**src/rtl/fb_rect_fill_pkg.sv**
```systemverilog
// fb_pkg: frame-buffer geometry, engine state encoding and address packing shared by fb_rect_fill.
package fb_pkg;
    localparam int X_BITS    = 8;
    localparam int Y_BITS    = 7;
    localparam int ADDR_BITS = X_BITS + Y_BITS;

    typedef enum logic [2:0] {S_IDLE, S_FILL, S_RD, S_WR, S_DONE} state_t;

    function automatic logic [ADDR_BITS-1:0] fb_pack_addr(input logic [X_BITS-1:0] x, input logic [Y_BITS-1:0] y);
        return {y, x};
    endfunction
endpackage

```
**src/rtl/fb_rect_fill_if.sv**
```systemverilog
// fb_rect_fill_if: rectangle command handshake plus frame-buffer port A; master issues commands, slave is the engine.
interface fb_rect_fill_if;
    logic                         cmd_valid;
    logic                         cmd_ready;
    logic [fb_pkg::X_BITS-1:0]    cmd_x0;
    logic [fb_pkg::Y_BITS-1:0]    cmd_y0;
    logic [fb_pkg::X_BITS-1:0]    cmd_x1;
    logic [fb_pkg::Y_BITS-1:0]    cmd_y1;
    logic                         cmd_color;
    logic                         cmd_xor;
    logic [fb_pkg::ADDR_BITS-1:0] fb_addr;
    logic                         fb_data;
    logic                         fb_we;
    logic                         fb_rdata;
    logic                         busy;
    logic                         done;

    modport master (
        output cmd_valid, cmd_x0, cmd_y0, cmd_x1, cmd_y1, cmd_color, cmd_xor, fb_rdata,
        input  cmd_ready, fb_addr, fb_data, fb_we, busy, done
    );
    modport slave (
        input  cmd_valid, cmd_x0, cmd_y0, cmd_x1, cmd_y1, cmd_color, cmd_xor, fb_rdata,
        output cmd_ready, fb_addr, fb_data, fb_we, busy, done
    );
endinterface

```
**src/rtl/fb_rect_fill_scan_counter.sv**
```systemverilog
// fb_scan_counter: raster scan over a normalised rectangle; equality compares keep x/y from ever passing their max.
module fb_scan_counter
    import fb_pkg::*;
(
    input  logic              clk,
    input  logic              reset,
    input  logic              i_load,
    input  logic              i_step,
    input  logic [X_BITS-1:0] i_x0,
    input  logic [Y_BITS-1:0] i_y0,
    input  logic [X_BITS-1:0] i_x1,
    input  logic [Y_BITS-1:0] i_y1,
    output logic [X_BITS-1:0] o_x,
    output logic [Y_BITS-1:0] o_y,
    output logic              o_last
);
    logic [X_BITS-1:0] r_xmin, r_xmax, r_x;
    logic [Y_BITS-1:0] r_ymin, r_ymax, r_y;

    always_ff @(posedge clk) begin
        if (reset) begin
            r_xmin <= '0;
            r_xmax <= '0;
            r_ymin <= '0;
            r_ymax <= '0;
            r_x    <= '0;
            r_y    <= '0;
        end else if (i_load) begin
            r_xmin <= (i_x0 < i_x1) ? i_x0 : i_x1;
            r_xmax <= (i_x0 < i_x1) ? i_x1 : i_x0;
            r_ymin <= (i_y0 < i_y1) ? i_y0 : i_y1;
            r_ymax <= (i_y0 < i_y1) ? i_y1 : i_y0;
            r_x    <= (i_x0 < i_x1) ? i_x0 : i_x1;
            r_y    <= (i_y0 < i_y1) ? i_y0 : i_y1;
        end else if (i_step) begin
            if (r_x != r_xmax) begin
                r_x <= r_x + X_BITS'(1);
            end else begin
                r_x <= r_xmin;
                if (r_y != r_ymax) r_y <= r_y + Y_BITS'(1);
            end
        end
    end

    assign o_x    = r_x;
    assign o_y    = r_y;
    assign o_last = (r_x == r_xmax) && (r_y == r_ymax);
endmodule

```
**src/rtl/fb_rect_fill.sv**
```systemverilog
// fb_rect_fill: writes every pixel of an axis-aligned rectangle into the 256x128 1-bpp frame buffer, one per cycle.
// Define FB_XOR_EN to add read-modify-write XOR drawing (two cycles per pixel).
module fb_rect_fill
    import fb_pkg::*;
(
    input  logic          clk,
    input  logic          reset,
    fb_rect_fill_if.slave bus
);
    state_t            r_state, w_next;
    logic              r_color;
    logic              w_accept, w_step, w_last, w_xor_cmd, w_rdata;
    logic [X_BITS-1:0] w_x;
    logic [Y_BITS-1:0] w_y;

`ifdef FB_XOR_EN
    assign w_xor_cmd = bus.cmd_xor;
    assign w_rdata   = bus.fb_rdata;
`else
    logic w_unused;
    assign w_unused  = bus.cmd_xor ^ bus.fb_rdata;
    assign w_xor_cmd = 1'b0;
    assign w_rdata   = 1'b0;
`endif

    assign w_accept = (r_state == S_IDLE) && bus.cmd_valid;
    assign w_step   = (r_state == S_FILL) || (r_state == S_WR);

    fb_scan_counter u_scan (
        .clk    (clk),
        .reset  (reset),
        .i_load (w_accept),
        .i_step (w_step),
        .i_x0   (bus.cmd_x0),
        .i_y0   (bus.cmd_y0),
        .i_x1   (bus.cmd_x1),
        .i_y1   (bus.cmd_y1),
        .o_x    (w_x),
        .o_y    (w_y),
        .o_last (w_last)
    );

    always_ff @(posedge clk) begin
        if (reset) begin
            r_state <= S_IDLE;
            r_color <= 1'b0;
        end else begin
            r_state <= w_next;
            if (w_accept) r_color <= bus.cmd_color;
        end
    end

    always_comb begin
        w_next = r_state;
        case (r_state)
            S_IDLE:  w_next = w_accept ? (w_xor_cmd ? S_RD : S_FILL) : S_IDLE;
            S_FILL:  w_next = w_last ? S_DONE : S_FILL;
            S_RD:    w_next = S_WR;
            S_WR:    w_next = w_last ? S_DONE : S_RD;
            default: w_next = S_IDLE;
        endcase
    end

    assign bus.cmd_ready = (r_state == S_IDLE);
    assign bus.busy      = (r_state != S_IDLE);
    assign bus.done      = (r_state == S_DONE);
    assign bus.fb_we     = w_step;
    assign bus.fb_addr   = fb_pack_addr(w_x, w_y);
    // port A read data lands in WR, one cycle after RD presented the address
    assign bus.fb_data   = (r_state == S_FILL) ? r_color : (r_state == S_WR) ? (w_rdata ^ r_color) : 1'b0;
endmodule
```
**src/flat_wrapper.sv**
```systemverilog
// flat-port wrapper written by rule: the top's interface ports become plain ports
module fb_rect_fill_flat import fb_pkg::*;
  (clk, reset, bus_cmd_valid, bus_cmd_x0, bus_cmd_y0, bus_cmd_x1, bus_cmd_y1, bus_cmd_color, bus_cmd_xor, bus_fb_rdata, bus_cmd_ready, bus_fb_addr, bus_fb_data, bus_fb_we, bus_busy, bus_done);
  fb_rect_fill_if bus_i ();
  input  logic clk;
  input  logic reset;
  input wire logic [$bits(bus_i.cmd_valid)-1:0] bus_cmd_valid;
  input wire logic [$bits(bus_i.cmd_x0)-1:0] bus_cmd_x0;
  input wire logic [$bits(bus_i.cmd_y0)-1:0] bus_cmd_y0;
  input wire logic [$bits(bus_i.cmd_x1)-1:0] bus_cmd_x1;
  input wire logic [$bits(bus_i.cmd_y1)-1:0] bus_cmd_y1;
  input wire logic [$bits(bus_i.cmd_color)-1:0] bus_cmd_color;
  input wire logic [$bits(bus_i.cmd_xor)-1:0] bus_cmd_xor;
  input wire logic [$bits(bus_i.fb_rdata)-1:0] bus_fb_rdata;
  output wire logic [$bits(bus_i.cmd_ready)-1:0] bus_cmd_ready;
  output wire logic [$bits(bus_i.fb_addr)-1:0] bus_fb_addr;
  output wire logic [$bits(bus_i.fb_data)-1:0] bus_fb_data;
  output wire logic [$bits(bus_i.fb_we)-1:0] bus_fb_we;
  output wire logic [$bits(bus_i.busy)-1:0] bus_busy;
  output wire logic [$bits(bus_i.done)-1:0] bus_done;
  assign bus_i.cmd_valid = bus_cmd_valid;
  assign bus_i.cmd_x0 = bus_cmd_x0;
  assign bus_i.cmd_y0 = bus_cmd_y0;
  assign bus_i.cmd_x1 = bus_cmd_x1;
  assign bus_i.cmd_y1 = bus_cmd_y1;
  assign bus_i.cmd_color = bus_cmd_color;
  assign bus_i.cmd_xor = bus_cmd_xor;
  assign bus_i.fb_rdata = bus_fb_rdata;
  assign bus_cmd_ready = bus_i.cmd_ready;
  assign bus_fb_addr = bus_i.fb_addr;
  assign bus_fb_data = bus_i.fb_data;
  assign bus_fb_we = bus_i.fb_we;
  assign bus_busy = bus_i.busy;
  assign bus_done = bus_i.done;
  fb_rect_fill u_core (.clk(clk), .reset(reset), .bus(bus_i));
endmodule
```
**config.mk**
```make
export PLATFORM = ihp-sg13g2
export DESIGN_NAME = fb_rect_fill_flat
export DESIGN_NICKNAME = d
export VERILOG_FILES = /design/src/rtl/fb_rect_fill_pkg.sv /design/src/rtl/fb_rect_fill_if.sv /design/src/rtl/fb_rect_fill_scan_counter.sv /design/src/rtl/fb_rect_fill.sv /design/src/flat_wrapper.sv
export SDC_FILE = /design/constraint.sdc
export NUM_CORES = 1
export LEC_CHECK = 0
export BUFFER_PORTS_ARGS = -buffer_cell sg13g2_buf_1
export CAP_MARGIN = 10
export CORE_MARGIN = 20
export CORE_UTILIZATION = 30
export CTS_CLUSTER_DIAMETER = 200
export DETAILED_ROUTE_END_ITERATION = 12
export PLACE_DENSITY = 0.58
export SETUP_SLACK_MARGIN = 0.1
export SLEW_MARGIN = 25
export SYNTH_ARGS = -nofsm -noshare
export SYNTH_HDL_FRONTEND = slang
export SYNTH_SLANG_ARGS = --single-unit
```
**constraint.sdc**
```tcl
create_clock -name clk -period 3.1 [get_ports clk]
set_input_delay 0.155 -clock clk [delete_from_list [all_inputs] [get_ports clk]]
set_output_delay 0.155 -clock clk [all_outputs]
set_load 0.02 [all_outputs]
```
==> results of run 1 <==
-- final timing paths --
check	slack (ps)	from	cells past startpoint	end
setup / recovery	1340	u_core.r_state[0]$_SDFF_PP0_	7	u_core.u_scan.o_x[4]$_SDFFE_PP0P_
hold / removal	90	bus_cmd_color	3	u_core.r_color$_SDFFE_PP0P_
setup reg to reg	1340	u_core.r_state[0]$_SDFF_PP0_	7	u_core.u_scan.o_x[4]$_SDFFE_PP0P_
hold reg to reg	300	u_core.u_scan.r_xmin[6]$_SDFFE_PP0P_	2	u_core.u_scan.r_xmin[6]$_SDFFE_PP0P_
-- cells in the final DEF, fill, tap and decap left out, types with 7 or more instances in the layout --
cell type / count
a21o_1: 7
tiehi: 42
inv_1: 25
and3_1: 8
nand2_1: 21
dfrbpq_1: 42
buf_1: 77
a21oi_1: 33
xnor2_1: 14
nor2b_1: 9
mux2_1: 13
nor3_1: 41
buf_4: 9
nor4_1: 7
nand3_1: 12
nor2_1: 24
nand4_1: 8
nand2b_1: 19
o21ai_1: 35
-- worst reg2reg max path: cells and delay by family, from the launching register on --
kind            cells  stage delay [ps]
buf+inv             1              220
flops               1              220
compound gates      1               80
simple gates        5             1090
-- registers in the layout, summed over array words and instances (netlist names) --
| name | count |
|---|---|
| u_core.u_scan.o_x | 8 |
| u_core.r_state | 3 |
| u_core.u_scan.r_ymax | 7 |
| u_core.u_scan.r_xmax | 8 |
| u_core.u_scan.r_xmin | 8 |
| u_core.u_scan.o_y | 7 |
| u_core.r_color | 1 |
-- power by group --
group          switching (mW)  internal [mW]
registers              0.0303          0.790
clock network           0.131          0.112
logic                   0.138         0.0951
-- final cells by class --
cell class	instances	area, um2
clock buffer	9	130.6
clock inverter	6	32.66
fill	1144	10900
inverter	19	103.4
multi-input combinational	282	2878
sequential	42	2058
tie	42	304.8
timing repair buffer	77	558.8
-- cell families (layout without fill, tap and decap cells) --
group                     count (synthesis)  in the layout  share of synthesized area [%]
AOI/OAI and AO/OA                        85             85                          15.80
xor gates and xnor gates                 19             19                          5.234
buffers and inverters                    38            111                          6.199
DFF                                      42             42                          39.05
muxes                                    13             13                          4.477
other                                     1             42                         0.1377
and+or+nand+nor                         165            165                          29.10
-- stage by stage --
| step | util (%) | instances | hold slack, ps |
|---|---|---|---|
| 2_1_floorplan | - | 404 | 260.8 |
| 3_3_place_gp | 34.79 | 462 | 280.1 |
| 3_5_place_dp | 34.79 | 462 | 284.8 |
| 4_1_cts | 35.75 | 477 | 78.87 |
| 5_1_grt | 35.75 | 477 | 82.52 |
| 6_report | 35.75 | 477 | 89.61 |
-- routing by layer --
layer / wire [um] / GRT usage (%) / vias to the layer above
Metal1: - / - / 1501
Metal2: 5954 / 13.24 / 1236
Metal3: 5052 / 8.476 / 33
Metal4: 91 / 0 / 0
Metal5: 0 / 0 / -
==> impl_metrics.ini, run 1 <==
[outcome]
status = finished clean

[timing]
fin_ws_ps = 1338
post-route-min-period_ps = 1762
relSlewSlack_pct = 83.64
setup_tns_ps = 0
slew_violations = 0
fin_skew_ps = 3.591
drv_fanout = 0
fmax_ghz = 0.5676
setup_viol = 0
layout_worst_path_cycle_share_pct = 56.83
rsz0062_at_grt = no
hold_viol_final = 0
tightest_slew_ps = 410.3

[yosys]
yosysUniqueCellTypes = 29
synth_seq_cells = 42
ys_warn_count = 1
yosysTopAreaCell = dfrbpq_1
synth_ff_type = dfrbpq_1
netlist_area_mm2 = 0.005269
yosysTopAreaCellShare_pct = 39.05
syn_area_per_cell_um2 = 14.52
synth.most_common_cell = dfrbpq_1
synth_area_leaders = dfrbpq_1 39%, nor3_1 7.1%, o21ai_1 6.0%
synth_seq_area_share_pct = 39.05
synthCells = 363
yosys-top-cells-count = 42 x dfrbpq_1, 41 x nor3_1, 35 x o21ai_1, 33 x a21oi_1, 24 x nor2_1

[placement]
gp_congestion = 0.4946
place_area_mm2 = 0.005902
numPortBuffers = 53
dpl.hpwl_mm = 9.205
pre_cts_slack_ps = 1398

[finish]
finish.instance_area_mm2 = 0.006066
final_layout_size_suffix_gt1_share_pct = 2.516
insertedDiodeCount = 0
area_delta_synth_final_pct = 15.12
nets = 509

[global_routing]
overflow = 0
antenna_found_initial = 0
grt_max_degree = 9
grt_pass1_wl_mm = 17.60
grt_pass1_vias = 2898
grt_use_total_pct = 5.298

[detailed_routing]
ant_nets = 0
drt_iter0_drc = 126
routed_wirelength_mm = 11.10
drc = 0
via_count = 2770
via_per_inst = 5.807
dr.pass1.iters = 4
wl_per_cell_um = 23.27

[critical_path]
cp-end-kind = flip-flop
crit_family = simple AND/OR/NAND/NOR gates
critPathMostFrequentCell = nand2_1
crit_chain = nor3_1, nand2_1, buf_1, nand2_1, o21ai_1, nor2b_1, nor4_1
cp.required_ps = 3190
critPathLaunchType = flip-flop
critPathMaxStageDelay_ps = 390
path_max_fanout = 8
crit_slowest_cell = nand2_1
critPathKind = reg -> reg
path_buf_inv = 1
cp.arrival_ps = 1850

[cts]
cts.sinks = 42
cts_max_level = 3
path_clk_slew_ps = 50
insertion_delay_ps = 230
cts_setup_buffers = 0
holdBufCountCts = 0
cts_tree = done
cts-resized-gates = 0
root_buffer = buf_4
cts_buffers = 9
clock_path_buffers = 2

[floorplanning]
die-area_mm2 = 0.02976
row_count = 34
die_y_um = 172.5
tapCellCount = 0
ioPinCount = 56
initial_core_util_pct = 31.06
die-width_um = 172.5
core_mm2 = 0.01696

[power_and_ir_drop]
ir_worst_vdd_uv = 1056
leakagePower_nw = 691.4
total_power_mw = 1.298
power_density_mw_per_mm2 = 214.1

[run]
cap_violations = 0

[min_path]
hold_class = in -> reg
Power figures use the tool's default switching activity.
==> run 2: changes to the inputs <==
- clock period: 3.1 -> 1.8 ns (I/O delays scaled with it)
==> impl_metrics.ini, run 2 (synthesis results as in run 1) <==
[cts]
holdBufCountCts = 0
cts.sinks = 42
clock_path_buffers = 2
cts_buffers = 9
path_clk_slew_ps = 40
cts_tree = done
root_buffer = buf_4
cts_max_level = 3
cts_setup_buffers = 0
insertion_delay_ps = 240
cts-resized-gates = 0

[critical_path]
crit_slowest_cell = dfrbpq_1
r2r_cells = 7
critPathLaunchType = flip-flop
cp.required_ps = 1910
crit_family = simple AND/OR/NAND/NOR gates
path_max_fanout = 7
ff2ff_setup_slack_ps = 260
path_buf_inv = 0
crit_chain = xnor2_1, nand4_1, or2_1, nor4_2, nand3_1, xor2_1, a21oi_1
reg2reg_to = u_core.u_scan.o_y[6]$_SDFFE_PP0P_
cp-end-kind = flip-flop
critPathMaxStageDelay_ps = 250
critPathKind = reg -> reg
r2r_start = u_core.u_scan.o_x[2]$_SDFFE_PP0P_
cp.arrival_ps = 1650
startpoint = u_core.u_scan.o_x[2]$_SDFFE_PP0P_

[power_and_ir_drop]
total_power_mw = 2.245
swShare_pct = 23.22
leakagePower_nw = 684.4
p_comb_share_pct = 18.4
seq_power_share_pct = 62.8
ir_worst_vdd_uv = 2062
intPower_mw = 1.723
power_density_mw_per_mm2 = 367.0
p_clk_share_pct = 18.8
switchingPower_mw = 0.5214

[global_routing]
overflow = 0
grt_pass1_vias = 2924
antenna_found_initial = 0
grt_use_total_pct = 5.335
grt_max_degree = 9
grt_pass1_wl_mm = 17.67

[timing]
hold_viol_final = 0
rsz0062_at_grt = no
tightest_slew_ps = 286.4
layout_worst_path_cycle_share_pct = 85.31
fin_skew_ps = 8.535
slew_violations = 0
setup_tns_ps = 0
drv_fanout = 0
post-route-min-period_ps = 1536
relSlewSlack_pct = 88.58
fmax_ghz = 0.6512
setup_viol = 0

[floorplanning]
core_mm2 = 0.01696
row_count = 34
die-area_mm2 = 0.02976
tapCellCount = 0
ioPinCount = 56
die-width_um = 172.5
initial_core_util_pct = 31.06
die_y_um = 172.5

[detailed_routing]
via_per_inst = 5.738
ant_nets = 0
via_count = 2777
drc = 0
routed_wirelength_mm = 11.08
drt_iter0_drc = 127
dr.pass1.iters = 4
wl_per_cell_um = 22.89

[run]
cap_violations = 0

[min_path]
min_delay_path_depth = 3
hold_class = in -> reg
hold_path_end = u_core.r_color$_SDFFE_PP0P_
hp-start = bus_cmd_color

[placement]
dpl.hpwl_mm = 9.177
gp_congestion = 0.4944
numPortBuffers = 53

[finish]
fillCellCount = 1172
final_common_cell = buf_1
final_layout_size_suffix_gt1_share_pct = 2.686
nets = 516
area_delta_synth_final_pct = 16.12
insertedDiodeCount = 0
layout.cells.most_common_list = 83 x buf_1, 42 x dfrbpq_1, 42 x tiehi

[outcome]
status = finished clean
-- run 2: cell count changes in the layout (fill, tap and decap cells not counted), sizes merged --
cell / before / now
buf: 86 / 93
-- run 2: how the worst max path moves through the flow --
stage / endpoint / cells past startpoint / slack, ps
floorplan: u_core.u_scan.o_y[3]$_SDFFE_PP0P_ / 8 / 450
global placement: u_core.u_scan.o_y[6]$_SDFFE_PP0P_ / 7 / 360
detailed placement: u_core.u_scan.o_y[6]$_SDFFE_PP0P_ / 7 / 250
CTS: u_core.u_scan.o_y[6]$_SDFFE_PP0P_ / 7 / 230
global route: u_core.u_scan.o_y[6]$_SDFFE_PP0P_ / 7 / 140
finish: u_core.u_scan.o_y[6]$_SDFFE_PP0P_ / 7 / 260
-- run 2: routing by layer --
metal   wire length [um]  part of all wire, %  vias up  track usage [%]
Metal1                 -                    -     1516                -
Metal2              5853                   53     1227            13.09
Metal3              5050                   46       34            8.727
Metal4               177                  1.6        0                0
Metal5                 0                    0        -                0
-- run 2: final cells by class --
class	count	area [um2]	share of cell area, %
Clock inverter	6	32.66	0.5338
Clock buffer	9	130.6	2.135
Sequential cell	42	2058	33.63
Inverter	19	103.4	1.690
Tie cell	42	304.8	4.982
Timing Repair Buffer	84	611.5	9.994
Multi-Input combinational cell	282	2878	47.03
-- run 2: worst reg2reg max path, stage delays in order (launching register included) --
cell	delay (ps)
dfrbpq_1	250
xnor2_1	130
nand4_1	170
or2_1	240
nor4_2	220
nand3_1	190
xor2_1	130
a21oi_1	80
-- run 2: through the flow --
stage,std cells,cell area [um2],utilization [%],setup WS [ps],hold slack [ps]
floorplan,404,5567,-,447.1,195.8
global placement,469,5955,35.10,355.7,262.1
detailed placement,469,5955,35.10,254.4,265.1
CTS,484,6118,36.06,234.9,15.76
global route,484,6118,36.06,135.9,11.76
finish,484,6118,36.06,264.4,18.24
-- run 2: power groups by stage --
stage	combinational (mW)	sequential [mW]	clock [mW]
global placement	0.407	1.42	0
floorplan	0.285	1.43	0
global route	0.467	1.42	0.471
finish	0.414	1.41	0.422
detailed placement	0.415	1.43	0
CTS	0.416	1.41	0.437
==> run 3: changes to the inputs <==
- MAX_ROUTING_LAYER: not set -> Metal4
==> impl_metrics.ini, run 3 (synthesis results as in run 1) <==
[critical_path]
cp-end-kind = flip-flop
path_max_fanout = 7
crit_chain = xnor2_1, nand4_1, or2_1, nor4_2, nand3_1, xor2_1, a21oi_1
r2r_start = u_core.u_scan.o_x[2]$_SDFFE_PP0P_
cp.arrival_ps = 1660
critPathMaxStageDelay_ps = 250
critPathKind = reg -> reg
path_buf_inv = 0
crit_family = simple AND/OR/NAND/NOR gates
crit_slowest_cell = dfrbpq_1
cp.required_ps = 1910
r2r_cells = 7
critPathLaunchType = flip-flop
reg2reg_to = u_core.u_scan.o_y[6]$_SDFFE_PP0P_
ff2ff_setup_slack_ps = 250

[floorplanning]
row_count = 34
die-area_mm2 = 0.02976
core_mm2 = 0.01696
initial_core_util_pct = 31.06
tapCellCount = 0
die-width_um = 172.5
die_y_um = 172.5
ioPinCount = 56

[placement]
gp_congestion = 0.6099
pre_cts_slack_ps = 254.4
placedCellCount = 469
place_area_mm2 = 0.005955
numPortBuffers = 53
dpl.hpwl_mm = 9.177

[timing]
tightest_slew_ps = 280.9
setup_tns_ps = 0
hold_viol_final = 0
rsz0062_at_grt = no
post-route-min-period_ps = 1548
layout_worst_path_cycle_share_pct = 86.01
fmax_ghz = 0.6459
drv_fanout = 0
slew_violations = 0
finalHoldWorstSlack_ps = 22.63
fin_skew_ps = 9.188
fin_ws_ps = 251.9
relSlewSlack_pct = 88.80
setup_viol = 0

[cts]
cts_buffers = 9
cts_setup_buffers = 0
path_clk_slew_ps = 40
cts_tree = done
cts-resized-gates = 0
holdBufCountCts = 0
cts.sinks = 42
insertion_delay_ps = 240
clock_path_buffers = 2
cts_max_level = 3
root_buffer = buf_4

[run]
cap_violations = 0

[global_routing]
overflow = 0
grt_pass1_vias = 2949
grt_pass1_wl_mm = 17.68
grt_use_total_pct = 7.379
grt_max_degree = 9
antenna_found_initial = 0

[finish]
layout.cells.non_filler = 484
insertedDiodeCount = 0
final_util_pct = 36.06
layout.cells.most_common_list = 83 x buf_1, 42 x dfrbpq_1, 42 x tiehi
fillCellCount = 1172
area_delta_synth_final_pct = 16.12
nets = 516
final_common_cell = buf_1
final_layout_size_suffix_gt1_share_pct = 2.686
finish.instance_area_mm2 = 0.006118

[outcome]
status = finished clean

[min_path]
hold_class = in -> reg
hp-start = bus_cmd_color
hold_path_end = u_core.r_color$_SDFFE_PP0P_
min_delay_path_depth = 3

[power_and_ir_drop]
ir_worst_vdd_uv = 2046
power_density_mw_per_mm2 = 366.4
total_power_mw = 2.242
leakagePower_nw = 684.4

[detailed_routing]
routed_wirelength_mm = 11.05
ant_nets = 0
via_count = 2801
drc = 0
via_per_inst = 5.787
drt_iter0_drc = 125
wl_metal4_um = 222
wl_per_cell_um = 22.84
drt-metal2-wl_mm = 5.720
dr.pass1.iters = 4
wl_metal3_mm = 5.111
run 3: tightest hold or removal path: stages:
cell	delay, ps
buf_1	50
nand2_1	30
a21oi_1	50
run 3: layout make-up:
cell class,instances,area [um2],share of cell area (%)
Multi-Input combinational cell,282,2878,47.03
Sequential cell,42,2058,33.63
Timing Repair Buffer,84,611.5,9.994
Tie cell,42,304.8,4.982
Clock buffer,9,130.6,2.135
Inverter,19,103.4,1.690
Clock inverter,6,32.66,0.5338
run 3: layer usage:
layer / GRT usage [%] / share of wire, % / vias to the layer above
Metal5: - / 0 / -
Metal4: 0 / 2.0 / 0
Metal3: 9.002 / 46 / 40
Metal2: 12.65 / 52 / 1246
Metal1: - / - / 1515
run 3: power breakdown:
group	internal (mW)	total, mW	switching, mW
Clock	0.194	0.419	0.225
Combinational	0.169	0.413	0.244
Sequential	1.36	1.41	0.0488
Total	1.72	2.24	0.518
run 3: worst max path at each step:
stage	depth (start not counted)	start	endpoint	slack [ps]
2_1_floorplan	8	u_core.u_scan.o_x[2]$_SDFFE_PP0P_	u_core.u_scan.o_y[3]$_SDFFE_PP0P_	450
3_3_place_gp	7	u_core.u_scan.o_x[1]$_SDFFE_PP0P_	u_core.u_scan.o_y[6]$_SDFFE_PP0P_	360
3_5_place_dp	7	u_core.u_scan.o_x[2]$_SDFFE_PP0P_	u_core.u_scan.o_y[6]$_SDFFE_PP0P_	250
4_1_cts	7	u_core.u_scan.o_x[2]$_SDFFE_PP0P_	u_core.u_scan.o_y[6]$_SDFFE_PP0P_	230
5_1_grt	7	u_core.u_scan.o_x[2]$_SDFFE_PP0P_	u_core.u_scan.o_y[6]$_SDFFE_PP0P_	140
6_report	7	u_core.u_scan.o_x[2]$_SDFFE_PP0P_	u_core.u_scan.o_y[6]$_SDFFE_PP0P_	250
